`config.mk`:
```
export PLATFORM = ihp-sg13g2
export DESIGN_NAME = snake_dir_input
export DESIGN_NICKNAME = d
export VERILOG_FILES = /design/src/rtl/snake_dir_input.sv
export SDC_FILE = /design/constraint.sdc
export NUM_CORES = 1
export LEC_CHECK = 0
export BUFFER_PORTS_ARGS = -buffer_cell sg13g2_buf_2
export CORE_ASPECT_RATIO = 0.9
export CORE_UTILIZATION = 40
export DETAILED_ROUTE_END_ITERATION = 16
export PLACE_DENSITY = 0.64
export SKIP_LAST_GASP = 1
export SYNTH_ARGS = -nofsm -noshare
export SYNTH_HDL_FRONTEND = slang
export SYNTH_SLANG_ARGS = --single-unit
```
`constraint.sdc`:
```
create_clock -name CLOCK_50 -period 3.81 [get_ports CLOCK_50]
set_clock_uncertainty 0.2 [all_clocks]
set_input_delay 0.381 -clock CLOCK_50 [delete_from_list [all_inputs] [get_ports CLOCK_50]]
set_output_delay 0.381 -clock CLOCK_50 [all_outputs]
set_load 0.005 [all_outputs]
```
`src/rtl/snake_dir_input.sv`:
```
// snake_dir_input: key synchroniser/debouncer with press pulses and a no-reversal, tick-committed snake direction
module snake_dir_input #(
  parameter int DEBOUNCE_CYCLES = 500000,
  parameter int CNT_W = 19
) (
  input  logic       CLOCK_50,
  input  logic       rst,
  input  logic       restart,
  input  logic       sw_up,
  input  logic       sw_down,
  input  logic       sw_left,
  input  logic       sw_right,
  input  logic       move_tick,
  output logic [3:0] key_level,
  output logic [3:0] key_pulse,
  output logic [1:0] dir_out,
  output logic       dir_changed
);
  localparam logic [CNT_W-1:0] LAST = CNT_W'(DEBOUNCE_CYCLES - 1);
  logic [3:0] raw, sync1, sync2;
  logic [CNT_W-1:0] cnt [4];
  logic [1:0] pending, cand, ref_dir;
  logic pending_valid, commit, accept;
  assign raw = {sw_up, sw_down, sw_left, sw_right};
  always_ff @(posedge CLOCK_50 or posedge rst)
    if (rst) begin
      sync1 <= '0;
      sync2 <= '0;
      key_level <= '0;
      key_pulse <= '0;
      for (int k = 0; k < 4; k++) cnt[k] <= '0;
    end else begin
      sync1 <= raw;
      sync2 <= sync1;
      for (int k = 0; k < 4; k++) begin
        key_pulse[k] <= 1'b0;
        if (sync2[k] == key_level[k]) cnt[k] <= '0;
        else if (cnt[k] == LAST) begin
          cnt[k] <= '0;
          key_level[k] <= sync2[k];
          key_pulse[k] <= sync2[k];
        end else cnt[k] <= cnt[k] + 1'b1;
      end
    end
  // Encoding keeps each axis in bit 1, so a same-axis candidate is a repeat or a reversal.
  always_comb begin
    commit = move_tick && pending_valid;
    ref_dir = commit ? pending : dir_out;
    cand = key_pulse[3] ? 2'd0 : key_pulse[2] ? 2'd1 : key_pulse[1] ? 2'd2 : 2'd3;
    accept = |key_pulse && cand[1] != ref_dir[1];
  end
  always_ff @(posedge CLOCK_50 or posedge rst)
    if (rst) begin
      dir_out <= 2'd3;
      pending <= 2'd3;
      pending_valid <= 1'b0;
      dir_changed <= 1'b0;
    end else if (restart) begin
      dir_out <= 2'd3;
      pending_valid <= 1'b0;
      dir_changed <= 1'b0;
    end else begin
      dir_changed <= commit;
      if (commit) dir_out <= pending;
      if (accept) pending <= cand;
      pending_valid <= accept || (pending_valid && !move_tick);
    end
endmodule

```
`ihp-sg13g2_excerpts/config.mk`:
```
# From ihp-sg13g2/config.mk (excerpt)
# The design's config.mk overrides what is set with ?=.
export DONT_USE_CELLS += \
sg13g2_lgcp_1 \
sg13g2_sighold \
sg13g2_slgcp_1 \
sg13g2_dfrbp_2
export IO_PLACER_V ?= Metal2
export IO_PLACER_H ?= Metal3
export CORE_MARGIN ?= 17.5
export PLACE_DENSITY ?= 0.65
export MIN_ROUTING_LAYER    ?= Metal2
export MAX_ROUTING_LAYER    ?= Metal5
```
`ihp-sg13g2_excerpts/tech.lef`:
```
# From ihp-sg13g2/lef/sg13g2_tech.lef (excerpt)
LAYER Metal1
  TYPE ROUTING ;
  DIRECTION HORIZONTAL ;
  PITCH 0.42 ;
  WIDTH 0.16 ;
END Metal1
LAYER Metal2
  TYPE ROUTING ;
  DIRECTION VERTICAL ;
  PITCH 0.48 ;
  WIDTH 0.20 ;
END Metal2
LAYER Metal3
  TYPE ROUTING ;
  DIRECTION HORIZONTAL ;
  PITCH 0.42 ;
  WIDTH 0.20 ;
END Metal3
LAYER Metal4
  TYPE ROUTING ;
  DIRECTION VERTICAL ;
  PITCH 0.48 ;
  WIDTH 0.20 ;
END Metal4
LAYER Metal5
  TYPE ROUTING ;
  DIRECTION HORIZONTAL ;
  PITCH 0.42 ;
  WIDTH 0.20 ;
END Metal5
# From ihp-sg13g2/lef/sg13g2_stdcell.lef (excerpt)
SITE CoreSite
  CLASS CORE ;
  SIZE 0.48 BY 3.78 ;
END CoreSite
```
`ihp-sg13g2_excerpts/setRC.tcl`:
```
# From ihp-sg13g2/setRC.tcl (excerpt)
# Resistance in kohm and capacitance in pF, per um of wire. Final timing uses extracted values instead.
set_layer_rc -layer Metal2 -resistance 2.53519E-03 -capacitance 1.69121E-04
set_layer_rc -layer Metal3 -resistance 1.54329E-03 -capacitance 1.82832E-04
set_layer_rc -layer Metal4 -resistance 6.31424E-04 -capacitance 1.66454E-04
set_layer_rc -layer Metal5 -resistance 6.84051E-04 -capacitance 8.57431E-05
set_wire_rc -signal -resistance 2.07259E-03 -capacitance 1.73072E-04
set_wire_rc -clock -resistance 2.48603E-03 -capacitance 1.44812E-04
```
`ihp-sg13g2_excerpts/cells.lib`:
```
/* An excerpt, not the whole library; the values are those that the flow read. Cells: for some kinds
   of gate, the type with the most instances after synthesis. Some cells of the worst setup path
   after layout are included. Delay tables are given for some arcs of that path, cut to the rows and
   columns near its slews and loads. The other tables are samples, cut to their first index points.
   Everything else is left out. */
/* ihp-sg13g2/lib/sg13g2_stdcell_typ_1p20V_25C.lib */
library (sg13g2_stdcell_typ_1p20V_25C) {
  delay_model : table_lookup;
  capacitive_load_unit (1,pf);
  leakage_power_unit : "1pW";
  time_unit : "1ns";
  voltage_unit : "1V";
  nom_temperature : 25;
  nom_voltage : 1.2;
  operating_conditions (sg13g2_stdcell_typ_1p20V_25C) {
    process : 1;
    temperature : 25;
    voltage : 1.2;
  }
  lu_table_template (TIMING_DELAY_7x7ds1) {
    variable_1 : input_net_transition;
    variable_2 : total_output_net_capacitance;
  }
  power_lut_template (passive_POWER_7x1ds1) {
    variable_1 : input_transition_time;
  }
  cell (sg13g2_a21oi_2) {
    area : 14.5152;
    pin (Y) {
      direction : "output";
      function : "!((A1*A2)+B1)";
      max_capacitance : 0.6;
      timing () {
        related_pin : "A2";
        timing_sense : negative_unate;
        timing_type : combinational;
        cell_rise (TIMING_DELAY_7x7ds1) {
          index_1 ("0.0186, 0.0966, 0.174");
          index_2 ("0.001, 0.0468, 0.078");
          values ( \
            "0.0509954, 0.185723, 0.276053", \
            "0.0785486, 0.218856, 0.309313", \
            "0.0945351, 0.246691, 0.338073" \
          );
        }
      }
    }
    pin (A1) {
      direction : "input";
      capacitance : 0.00581304;
      rise_capacitance : 0.00575811;
      fall_capacitance : 0.00586796;
    }
    pin (A2) {
      direction : "input";
      capacitance : 0.00608028;
      rise_capacitance : 0.00617136;
      fall_capacitance : 0.0059892;
    }
    pin (B1) {
      direction : "input";
      capacitance : 0.00564011;
      rise_capacitance : 0.00578165;
      fall_capacitance : 0.00549856;
    }
  }
  cell (sg13g2_dfrbpq_1) {
    area : 48.9888;
    cell_leakage_power : 510.516;
    pin (Q) {
      direction : "output";
      function : "IQ";
      max_capacitance : 0.3;
      timing () {
        related_pin : "CLK";
        timing_sense : non_unate;
        timing_type : rising_edge;
        cell_rise (TIMING_DELAY_7x7ds1) {
          index_1 ("0.0186, 0.0966");
          index_2 ("0.001, 0.0234");
          values ( \
            "0.156312, 0.221556", \
            "0.193883, 0.259702" \
          );
        }
      }
    }
    pin (CLK) {
      direction : "input";
      capacitance : 0.00276968;
      rise_capacitance : 0.00296935;
      fall_capacitance : 0.00253673;
      internal_power () {
        rise_power (passive_POWER_7x1ds1) {
          index_1 ("0.0186, 0.0966");
          values ( \
            "0.0110468, 0.0106605" \
          );
        }
      }
    }
    pin (D) {
      direction : "input";
      capacitance : 0.00141962;
      rise_capacitance : 0.00140953;
      fall_capacitance : 0.00142972;
    }
    pin (RESET_B) {
      direction : "input";
      capacitance : 0.00508666;
      rise_capacitance : 0.00509659;
      fall_capacitance : 0.00507838;
    }
    ff (IQ,IQN) {
      clear : "RESET_B'";
      clocked_on : "CLK";
      next_state : "D";
    }
  }
  cell (sg13g2_nand2_1) {
    area : 7.2576;
    cell_leakage_power : 81.2456;
    pin (Y) {
      direction : "output";
      function : "!(A*B)";
      max_capacitance : 0.3;
    }
    pin (A) {
      direction : "input";
      capacitance : 0.00288593;
      rise_capacitance : 0.00292764;
      fall_capacitance : 0.00284422;
    }
    pin (B) {
      direction : "input";
      capacitance : 0.00297812;
      rise_capacitance : 0.00309603;
      fall_capacitance : 0.0028602;
    }
  }
  cell (sg13g2_nand3_1) {
    area : 9.072;
    pin (Y) {
      direction : "output";
      function : "!(A*B*C)";
      max_capacitance : 0.3;
      timing () {
        related_pin : "C";
        timing_sense : negative_unate;
        timing_type : combinational;
        cell_fall (TIMING_DELAY_7x7ds1) {
          index_1 ("0.174, 0.3294, 0.6408");
          index_2 ("0.001, 0.0234");
          values ( \
            "0.099889, 0.250183", \
            "0.123249, 0.295429", \
            "0.153729, 0.37037" \
          );
        }
      }
    }
    pin (A) {
      direction : "input";
      capacitance : 0.00287977;
      rise_capacitance : 0.00291574;
      fall_capacitance : 0.0028438;
    }
    pin (B) {
      direction : "input";
      capacitance : 0.00300949;
      rise_capacitance : 0.00311491;
      fall_capacitance : 0.00290407;
    }
    pin (C) {
      direction : "input";
      capacitance : 0.00297917;
      rise_capacitance : 0.00310025;
      fall_capacitance : 0.00285809;
    }
  }
  cell (sg13g2_nand4_1) {
    area : 10.8864;
    pin (Y) {
      direction : "output";
      function : "!(A*B*C*D)";
      max_capacitance : 0.3;
      timing () {
        related_pin : "A";
        timing_sense : negative_unate;
        timing_type : combinational;
        cell_fall (TIMING_DELAY_7x7ds1) {
          index_1 ("0.0966, 0.174");
          index_2 ("0.001, 0.0234, 0.039");
          values ( \
            "0.0832838, 0.269501, 0.392465", \
            "0.101703, 0.302745, 0.426483" \
          );
        }
      }
    }
    pin (A) {
      direction : "input";
      capacitance : 0.00287103;
      rise_capacitance : 0.00290247;
      fall_capacitance : 0.00283958;
    }
    pin (B) {
      direction : "input";
      capacitance : 0.00301034;
      rise_capacitance : 0.00310698;
      fall_capacitance : 0.00291369;
    }
    pin (C) {
      direction : "input";
      capacitance : 0.00302907;
      rise_capacitance : 0.00313842;
      fall_capacitance : 0.00291972;
    }
    pin (D) {
      direction : "input";
      capacitance : 0.00299934;
      rise_capacitance : 0.00312127;
      fall_capacitance : 0.00287742;
    }
  }
  cell (sg13g2_nor2_1) {
    area : 7.2576;
    cell_leakage_power : 82.9235;
    pin (Y) {
      direction : "output";
      function : "!(A+B)";
      max_capacitance : 0.3;
    }
    pin (A) {
      direction : "input";
      capacitance : 0.00304068;
      rise_capacitance : 0.00301218;
      fall_capacitance : 0.00306918;
    }
    pin (B) {
      direction : "input";
      capacitance : 0.00291906;
      rise_capacitance : 0.00299277;
      fall_capacitance : 0.00284534;
    }
  }
  cell (sg13g2_nor4_2) {
    area : 21.7728;
    pin (Y) {
      direction : "output";
      function : "!(A+B+C+D)";
      max_capacitance : 0.6;
      timing () {
        related_pin : "B";
        timing_sense : negative_unate;
        timing_type : combinational;
        cell_rise (TIMING_DELAY_7x7ds1) {
          index_1 ("0.0966, 0.174, 0.3294");
          index_2 ("0.001, 0.0468, 0.078");
          values ( \
            "0.131772, 0.407908, 0.592791", \
            "0.148284, 0.429142, 0.614416", \
            "0.171035, 0.469407, 0.655678" \
          );
        }
      }
    }
    pin (A) {
      direction : "input";
      capacitance : 0.00575888;
      rise_capacitance : 0.00569235;
      fall_capacitance : 0.0058254;
    }
    pin (B) {
      direction : "input";
      capacitance : 0.00571716;
      rise_capacitance : 0.00569981;
      fall_capacitance : 0.0057345;
    }
    pin (C) {
      direction : "input";
      capacitance : 0.00567206;
      rise_capacitance : 0.00570015;
      fall_capacitance : 0.00564397;
    }
    pin (D) {
      direction : "input";
      capacitance : 0.00553397;
      rise_capacitance : 0.00571868;
      fall_capacitance : 0.00534926;
    }
  }
  cell (sg13g2_or3_1) {
    area : 12.7008;
    pin (X) {
      direction : "output";
      function : "(A+B+C)";
      max_capacitance : 0.3;
      timing () {
        related_pin : "C";
        timing_sense : positive_unate;
        timing_type : combinational;
        cell_fall (TIMING_DELAY_7x7ds1) {
          index_1 ("0.0186, 0.0966, 0.174");
          index_2 ("0.001, 0.0234");
          values ( \
            "0.11264, 0.18736", \
            "0.141305, 0.216676", \
            "0.164365, 0.241043" \
          );
        }
      }
    }
    pin (A) {
      direction : "input";
      capacitance : 0.00259423;
      rise_capacitance : 0.00260481;
      fall_capacitance : 0.00258366;
    }
    pin (B) {
      direction : "input";
      capacitance : 0.00252763;
      rise_capacitance : 0.00256438;
      fall_capacitance : 0.00249088;
    }
    pin (C) {
      direction : "input";
      capacitance : 0.00240308;
      rise_capacitance : 0.00249939;
      fall_capacitance : 0.00230678;
    }
  }
  cell (sg13g2_xnor2_1) {
    area : 14.5152;
    cell_leakage_power : 194.767;
    pin (Y) {
      direction : "output";
      function : "!(A^B)";
      max_capacitance : 0.3;
    }
    pin (A) {
      direction : "input";
      capacitance : 0.00562179;
      rise_capacitance : 0.00565498;
      fall_capacitance : 0.0055886;
    }
    pin (B) {
      direction : "input";
      capacitance : 0.00508831;
      rise_capacitance : 0.00510961;
      fall_capacitance : 0.00506701;
    }
  }
}
```
=== Yosys cells after proc, flatten, opt, wreduce, memory -nomap -nowiden ===
Cells that the tools add are included.

* Bits in registers: 98
* Bits in latches: 0
* Memory bits (writable): 0
* Bits in read-only memories: 0
* Input bits: 8
* Output and inout port bits: 11
* Memories kept: 0

* Add/subtract/negate cells: 4
* Multiply operators: 0
* Div/mod/pow operators: 0
* $lt $le $gt $ge: 0
* Eq/ne operators: 9
* Shift operators: 0
* Muxes and demuxes: 23
* Bitwise logic cells: 5
* Reductions and logical operators: 12

{| class="wikitable"
|+ Operators with widths
! operator !! number
|-
| 2-to-1 mux 19 bit || 8
|-
| adder 19 x 1 -> 19 bit (second input constant) || 4
|-
| == test 19 bit (second input constant) || 4
|-
| 2-to-1 mux 1 bit || 11
|-
| AND reduction 2 bit || 5
|-
| 2-to-1 mux 2 bit || 4
|-
| inverter 1 bit || 5
|-
| == test 1 bit || 4
|-
| OR reduction 4 bit || 1
|-
| logical AND 1 bit || 3
|-
| nonzero test 2 bit || 1
|-
| zero test 1 bit || 1
|-
| logical OR 1 bit || 1
|-
| != test 1 bit || 1
|}

=== Depth between registers and ports, before layout ===
* Word-level depth: 7
* Gate-level depth with buffers: 7
* Gate-level depth less buffers: 5

=== Least setup slack after synthesis ===
No wires, ideal clock.

* Path type: flip-flop to flip-flop
* Start point: register cnt[0] (netlist name)
* End point: register cnt[17] (netlist name)
* Setup time: 0.124 ns
* Arrival: 1.137 ns
* Data required time: 3.486 ns
* Slack: 2.350 ns
* Stages on the path, launching flop included: 6
* Buffers on the path: 0
* Clock period less this slack: 1.460 ns
* Cell sequence: dfrbpq_1 > nand4_1 > nor4_2 > nand3_1 > or3_1 > a21oi_2

* Cells in the longest elaborated chain, start to end: 3
* Elaborated cells on any way between the ends: 4
* Classes of those cells: add/sub (1); eq/ne (1); mux (2)

{| class="wikitable"
|+ Ends and longest elaborated chain
! item !! RTL line !! RTL
|-
| start: declaration || 21 || <nowiki>logic [CNT_W-1:0] cnt [4];</nowiki>
|-
| start signal: indexed assignment || 42 || <nowiki>end else cnt[k] <= cnt[k] + 1'b1;</nowiki>
|-
| adder 19 x 1 -> 19 bit or == test 19 bit (tied branches) || 42, 38 ||
|-
| 2-to-1 mux 19 bit (*) || 38 || <nowiki>else if (cnt[k] == LAST) begin</nowiki>
|-
| 2-to-1 mux 19 bit (*) || 37 || <nowiki>if (sync2[k] == key_level[k]) cnt[k] <= '0;</nowiki>
|}

Every way passes the cells marked *; elsewhere a longest branch is shown, timed or not.
A chain may end at the register's enable or synchronous reset.

=== Worst setup path in the final report ===
Ends and elaborated chain as after synthesis.

=== The excerpt's cells in the synthesized netlist ===
{| class="wikitable"
|+ Instances and area
! cell !! number !! area (um^2)
|-
| dfrbpq_1 || 98 || 4,800.9
|-
| nor2_1 || 86 || 624.2
|-
| xnor2_1 || 38 || 551.6
|-
| nand2_1 || 27 || 196.0
|-
| nand3_1 || 24 || 217.7
|-
| nand4_1 || 23 || 250.4
|-
| or3_1 || 3 || 38.1
|-
| nor4_2 || 2 || 43.5
|-
| a21oi_2 || 1 || 14.5
|-
| other types (20) || 146 || 1,535.0
|-
| total || 448 || 8,271.8
|}

=== Cell delays on the worst setup path of the routed design ===
Loads are pin plus wire capacitance. Wire resistance can move a delay away from a plain table lookup.

* Path type: flip-flop to flip-flop
* Clock arrival at the launching flip-flop: 0.2910 ns

{| class="wikitable"
|+ Arc by arc
! cell !! pins !! edges !! wire delay to the input (ns) !! slew at the input (ns) !! fanout !! load (pF) !! cell delay (ns) !! arrival at the output (ns)
|-
| dfrbpq_1 || CLK -> Q || rise -> rise || 0.0000 || 0.0285 || 5 || 0.0233 || 0.2259 || 0.5169
|-
| nand4_1 || A -> Y || rise -> fall || 0.0002 || 0.1006 || 4 || 0.0232 || 0.2689 || 0.7860
|-
| nor4_2 || B -> Y || fall -> rise || 0.0003 || 0.2781 || 8 || 0.0357 || 0.3851 || 1.1714
|-
| nand3_1 || C -> Y || rise -> fall || 0.0005 || 0.3558 || 3 || 0.0139 || 0.2269 || 1.3988
|-
| or3_1 || C -> X || fall -> fall || 0.0000 || 0.1650 || 1 || 0.0075 || 0.1840 || 1.5828
|-
| a21oi_2 || A2 -> Y || fall -> rise || 0.0000 || 0.0484 || 1 || 0.0026 || 0.0664 || 1.6493
|}

* Arrival: 1.6494 ns
* Data required time: 3.7810 ns
* Slack: 2.1316 ns

==> parameters.txt <==
Parameter                              Value

Run status
  Result of the run    finished, violations left
  Violated checks    max-fanout violations

Die
  Height of the die    171 microns
  Core region area    about 0.02 sq mm
  FP Rows    35
  Total number of tap cells    0
  Die extent in x    187 microns
  Number of I/O pins    19
  Starting density of the core    approximately 41%
  Die outline area    around 0.032 sq mm

Global route
  Number of antenna violations at the first check in global routing    0
  Pin count of the biggest net entering global routing    17
  Overall Global Routing Usage    roughly 5.1%
  Global-route wire length before repair    19000 microns
  Vias in the first global route    about 3.3k
  Total congestion overflow    0

Timing
  Max Fclk    596 MHz
  Final period demand of the worst path    ~1.7 ns
  Hold violation total from the final report    0
  Worst-case headroom to the max-slew limit    between 80 and 90%
  Final period util    44.1%
  Slew of the pin with the lowest slew margin    0.404 ns
  Post-Route Setup TNS    0 ns
  Pins over their fanout limit    1
  Worst hold slack    around 0.064 ns
  Setup repair after global routing missed its margin    false
  Final Max Tran Viols    0
  Final setup violation count    0

Route
  Metal2 wire length    a little over 6000 microns
  Per-cell routed wire length    between 20 and 25 microns
  WL final    11100 microns
  Metal3 routed WL    between 4000 and 5000 microns
  Via count of the routed design    between 3k and 4k
  Number of vias per cell    slightly above 6
  DR iter-0 viols    between 200 and 250
  Top Metal Used    Metal5
  Count of TritonRoute iterations in the first routing pass    4
  Post-detailed-route DRC marker count    0
  Routed Antenna Nets    0
  Length of routed Metal4 wiring    about 220 microns

Power and ir drop
  Total power divided by cell area    ~260 mW/mm^2
  Comb power frac    around 1.8%
  Power share of the sequential group    between 50% and 60%
  Peak supply drop    between 4 and 5 mV
  Leakage power    714 nW
  Clock share of power    roughly two fifths
  Power Total    about 2.4 mW
  Switching part of the total power    between 10% and 20%
  Internal power    slightly above 2 mW
  Switch Pwr    between 300 and 400 uW

Clock network
  Num CTS Buffers    17
  TritonCTS clock tree    built
  CTS clk-pin slew, worst paths    around 0.030 ns
  Deepest level of the CTS H-tree    4
  Clk root buf    sg13g2_buf_8
  Worst skew pair latency    between 0.2 and 0.3 ns
  Setup bufs post-CTS    0
  Clk buf depth    2
  Clock sinks    roughly 100

Layout
  Non-filler instance count after layout    between 500 and 600
  Layout cell share with drive strength beyond 1    8.09%
  Antenna Diode Count    0
  Final nets    just over 500
  Area growth from synthesis to layout    13.3%
  Final core utilization    around 47%
  Final-layout fill cell count    ~1.1k

Worst setup path
  Setup CP Type    reg2reg
  Kind of cell adding the most delay to the critical path    simple AND/OR/NAND/NOR gates
  Critical path peak fanout    8
  Worst setup EP type    flop
  Crit start category    flop
  Crit-path slowest cell    sg13g2_nor4_2
  CP arrival    between 1.5 and 2 ns
  WP buf/inv    0
  Delay of the slowest critical-path stage    ~0.39 ns
  Cell chain of the critical path    nand4_1 > nor4_2 > nand3_1 > or3_1 > a21oi_2
  Data required time at the worst endpoint    about 3.8 ns

Synth
  Fraction of post-synthesis cell area in the top cell type by area    58.0%
  Post-synthesis cell count    around 450
  Main combinational cell family by area after synthesis    simple AND/OR/NAND/NOR gates
  Parity-gate share of the synthesized area counting xor and xnor cells    between 10 and 15%
  Simple-gate share of the synthesized area    22.9%
  Complex-gate fraction of the synthesized area    roughly 2.1%
  Total standard cell area after synthesis    0.00827 sq mm
  Mux share of post-synthesis cell area    less than 1%
  Post-Syn Nets    between 400 and 500
  Avg Inst Size Synth    18.5 sq um
  Register area share after synthesis    around 58%
  Flip-flop and latch count after synthesis    just under 100
  Number of different library cells in the post-synthesis netlist    29
  Total number of yosys warnings    1
  Cell types occupying the most area after synthesis    sg13g2_dfrbpq_1 58%, sg13g2_nor2_1 7.5%, sg13g2_xnor2_1 6.7%
  Most area-hungry cell type in the Yosys netlist    sg13g2_dfrbpq_1

Min path
  Min-Delay Path Class    in2reg

Placement
  Placed wire-length estimate    about 8000 microns
  Port Buffers    18
  RD Place Congestion    0.463
  Number of cells after detailed placement    about 470

Job
  Number of violations of the max-capacitance limit    0
[state kept, by name, indices dropped and copies added, names as in the netlist]
name,count
key_pulse,4
pending,2
dir_out,2
key_level,4
cnt,76
sync2,4
dir_changed,1
pending_valid,1
sync1,4
[area by class of cell]
type	instances	area (sq um)	share of cell area, %
clock buffers	17	749	7.99
multi-input cells	306	3160	33.8
inverters	25	136	1.45
clock inverters	14	76.2	0.813
flip-flops and latches	98	4800	51.2
repair buffers	47	446	4.76
[power by group through the flow]
| stage | registers (mW) | logic, mW | clock network (mW) |
|---|---|---|---|
| after global routing | 1.41 | 0.0493 | 1.01 |
| after detailed placement | 1.43 | 0.0397 | 0 |
| final | 1.41 | 0.0436 | 0.947 |
| after global placement | 1.43 | 0.0388 | 0 |
| after floorplan | 1.43 | 0.0266 | 0 |
| after CTS | 1.41 | 0.0447 | 0.963 |
[cells in the mapped netlist]
master	number
sg13g2_a21oi_2	1
sg13g2_nor4_1	14
sg13g2_or4_1	3
sg13g2_or2_1	2
sg13g2_nor2_1	86
sg13g2_nor3_1	8
sg13g2_and3_1	4
sg13g2_inv_1	25
sg13g2_or3_1	3
sg13g2_o21ai_1	9
sg13g2_xnor2_1	38
sg13g2_dfrbpq_1	98
sg13g2_a21oi_1	7
sg13g2_nand3_1	24
sg13g2_nor2b_1	2
sg13g2_a21o_1	1
sg13g2_nor4_2	2
sg13g2_and2_1	3
sg13g2_buf_8	2
sg13g2_nand2_2	2
sg13g2_and4_1	3
sg13g2_nand3b_1	2
sg13g2_nand2_1	27
sg13g2_nand4_1	23
sg13g2_nand2b_1	4
sg13g2_mux2_1	2
sg13g2_xor2_1	35
sg13g2_buf_1	17
sg13g2_nor3_2	1
[path summary, 6_finish.rpt]
check                             start      endpoint  slack, ns  cells after the start
setup / recovery                 cnt[0]       cnt[17]       2.13                      5
hold / removal                  restart    dir_out[0]       0.06                      2
setup reg to reg                 cnt[0]       cnt[17]       2.13                      5
hold reg to reg            key_level[1]  key_pulse[1]       0.10                      1
max in group asynchronous           rst       cnt[58]       2.24                      6
min in group asynchronous           rst  key_level[2]       0.23                      2
[worst register-to-register path, delay by kind of cell (launching register included)]
| kind | cells | stage delay (ns) |
|---|---|---|
| compound gates | 1 | 0.07 |
| flops | 1 | 0.23 |
| simple gates | 4 | 1.07 |
[layer usage]
layer / vias up / track usage (%)
Metal1: 1667 / -
Metal5: - / 0
Metal3: 47 / 8.03
Metal2: 1395 / 12.9
Metal4: 2 / 0
[repair_timing]
item | 4_1_cts | 5_1_grt
endpoints found under the hold margin | 8 | 0
hold buffers | 8 | 0
gates resized for setup | 0 | 0
[through the flow]
step / setup slack, ns / cell area (sq um)
CTS: 2.14 / 9370
floorplan: 1.33 / 8270
global placement: 1.96 / 8420
global route: 1.94 / 9370
detailed placement: 1.90 / 8420
finish: 2.13 / 9370
[layout by cell type, fill, tap and decap left out, drive strengths merged, types with 16 or more instances in the layout]
cell type / count
dfrbpq: 98
nor2: 86
buf: 56
inv: 39
xnor2: 38
xor2: 35
nand2: 29
nand3: 24
nand4: 23
nor4: 16
[cells by family after synthesis]
| kind of cell | Yosys count |
|---|---|
| simple gates | 213 |
| flops | 98 |
| xor+xnor | 73 |
| buf+inv | 44 |
| compound gates | 18 |
| mux | 2 |
Power figures use the tool's default switching activity.
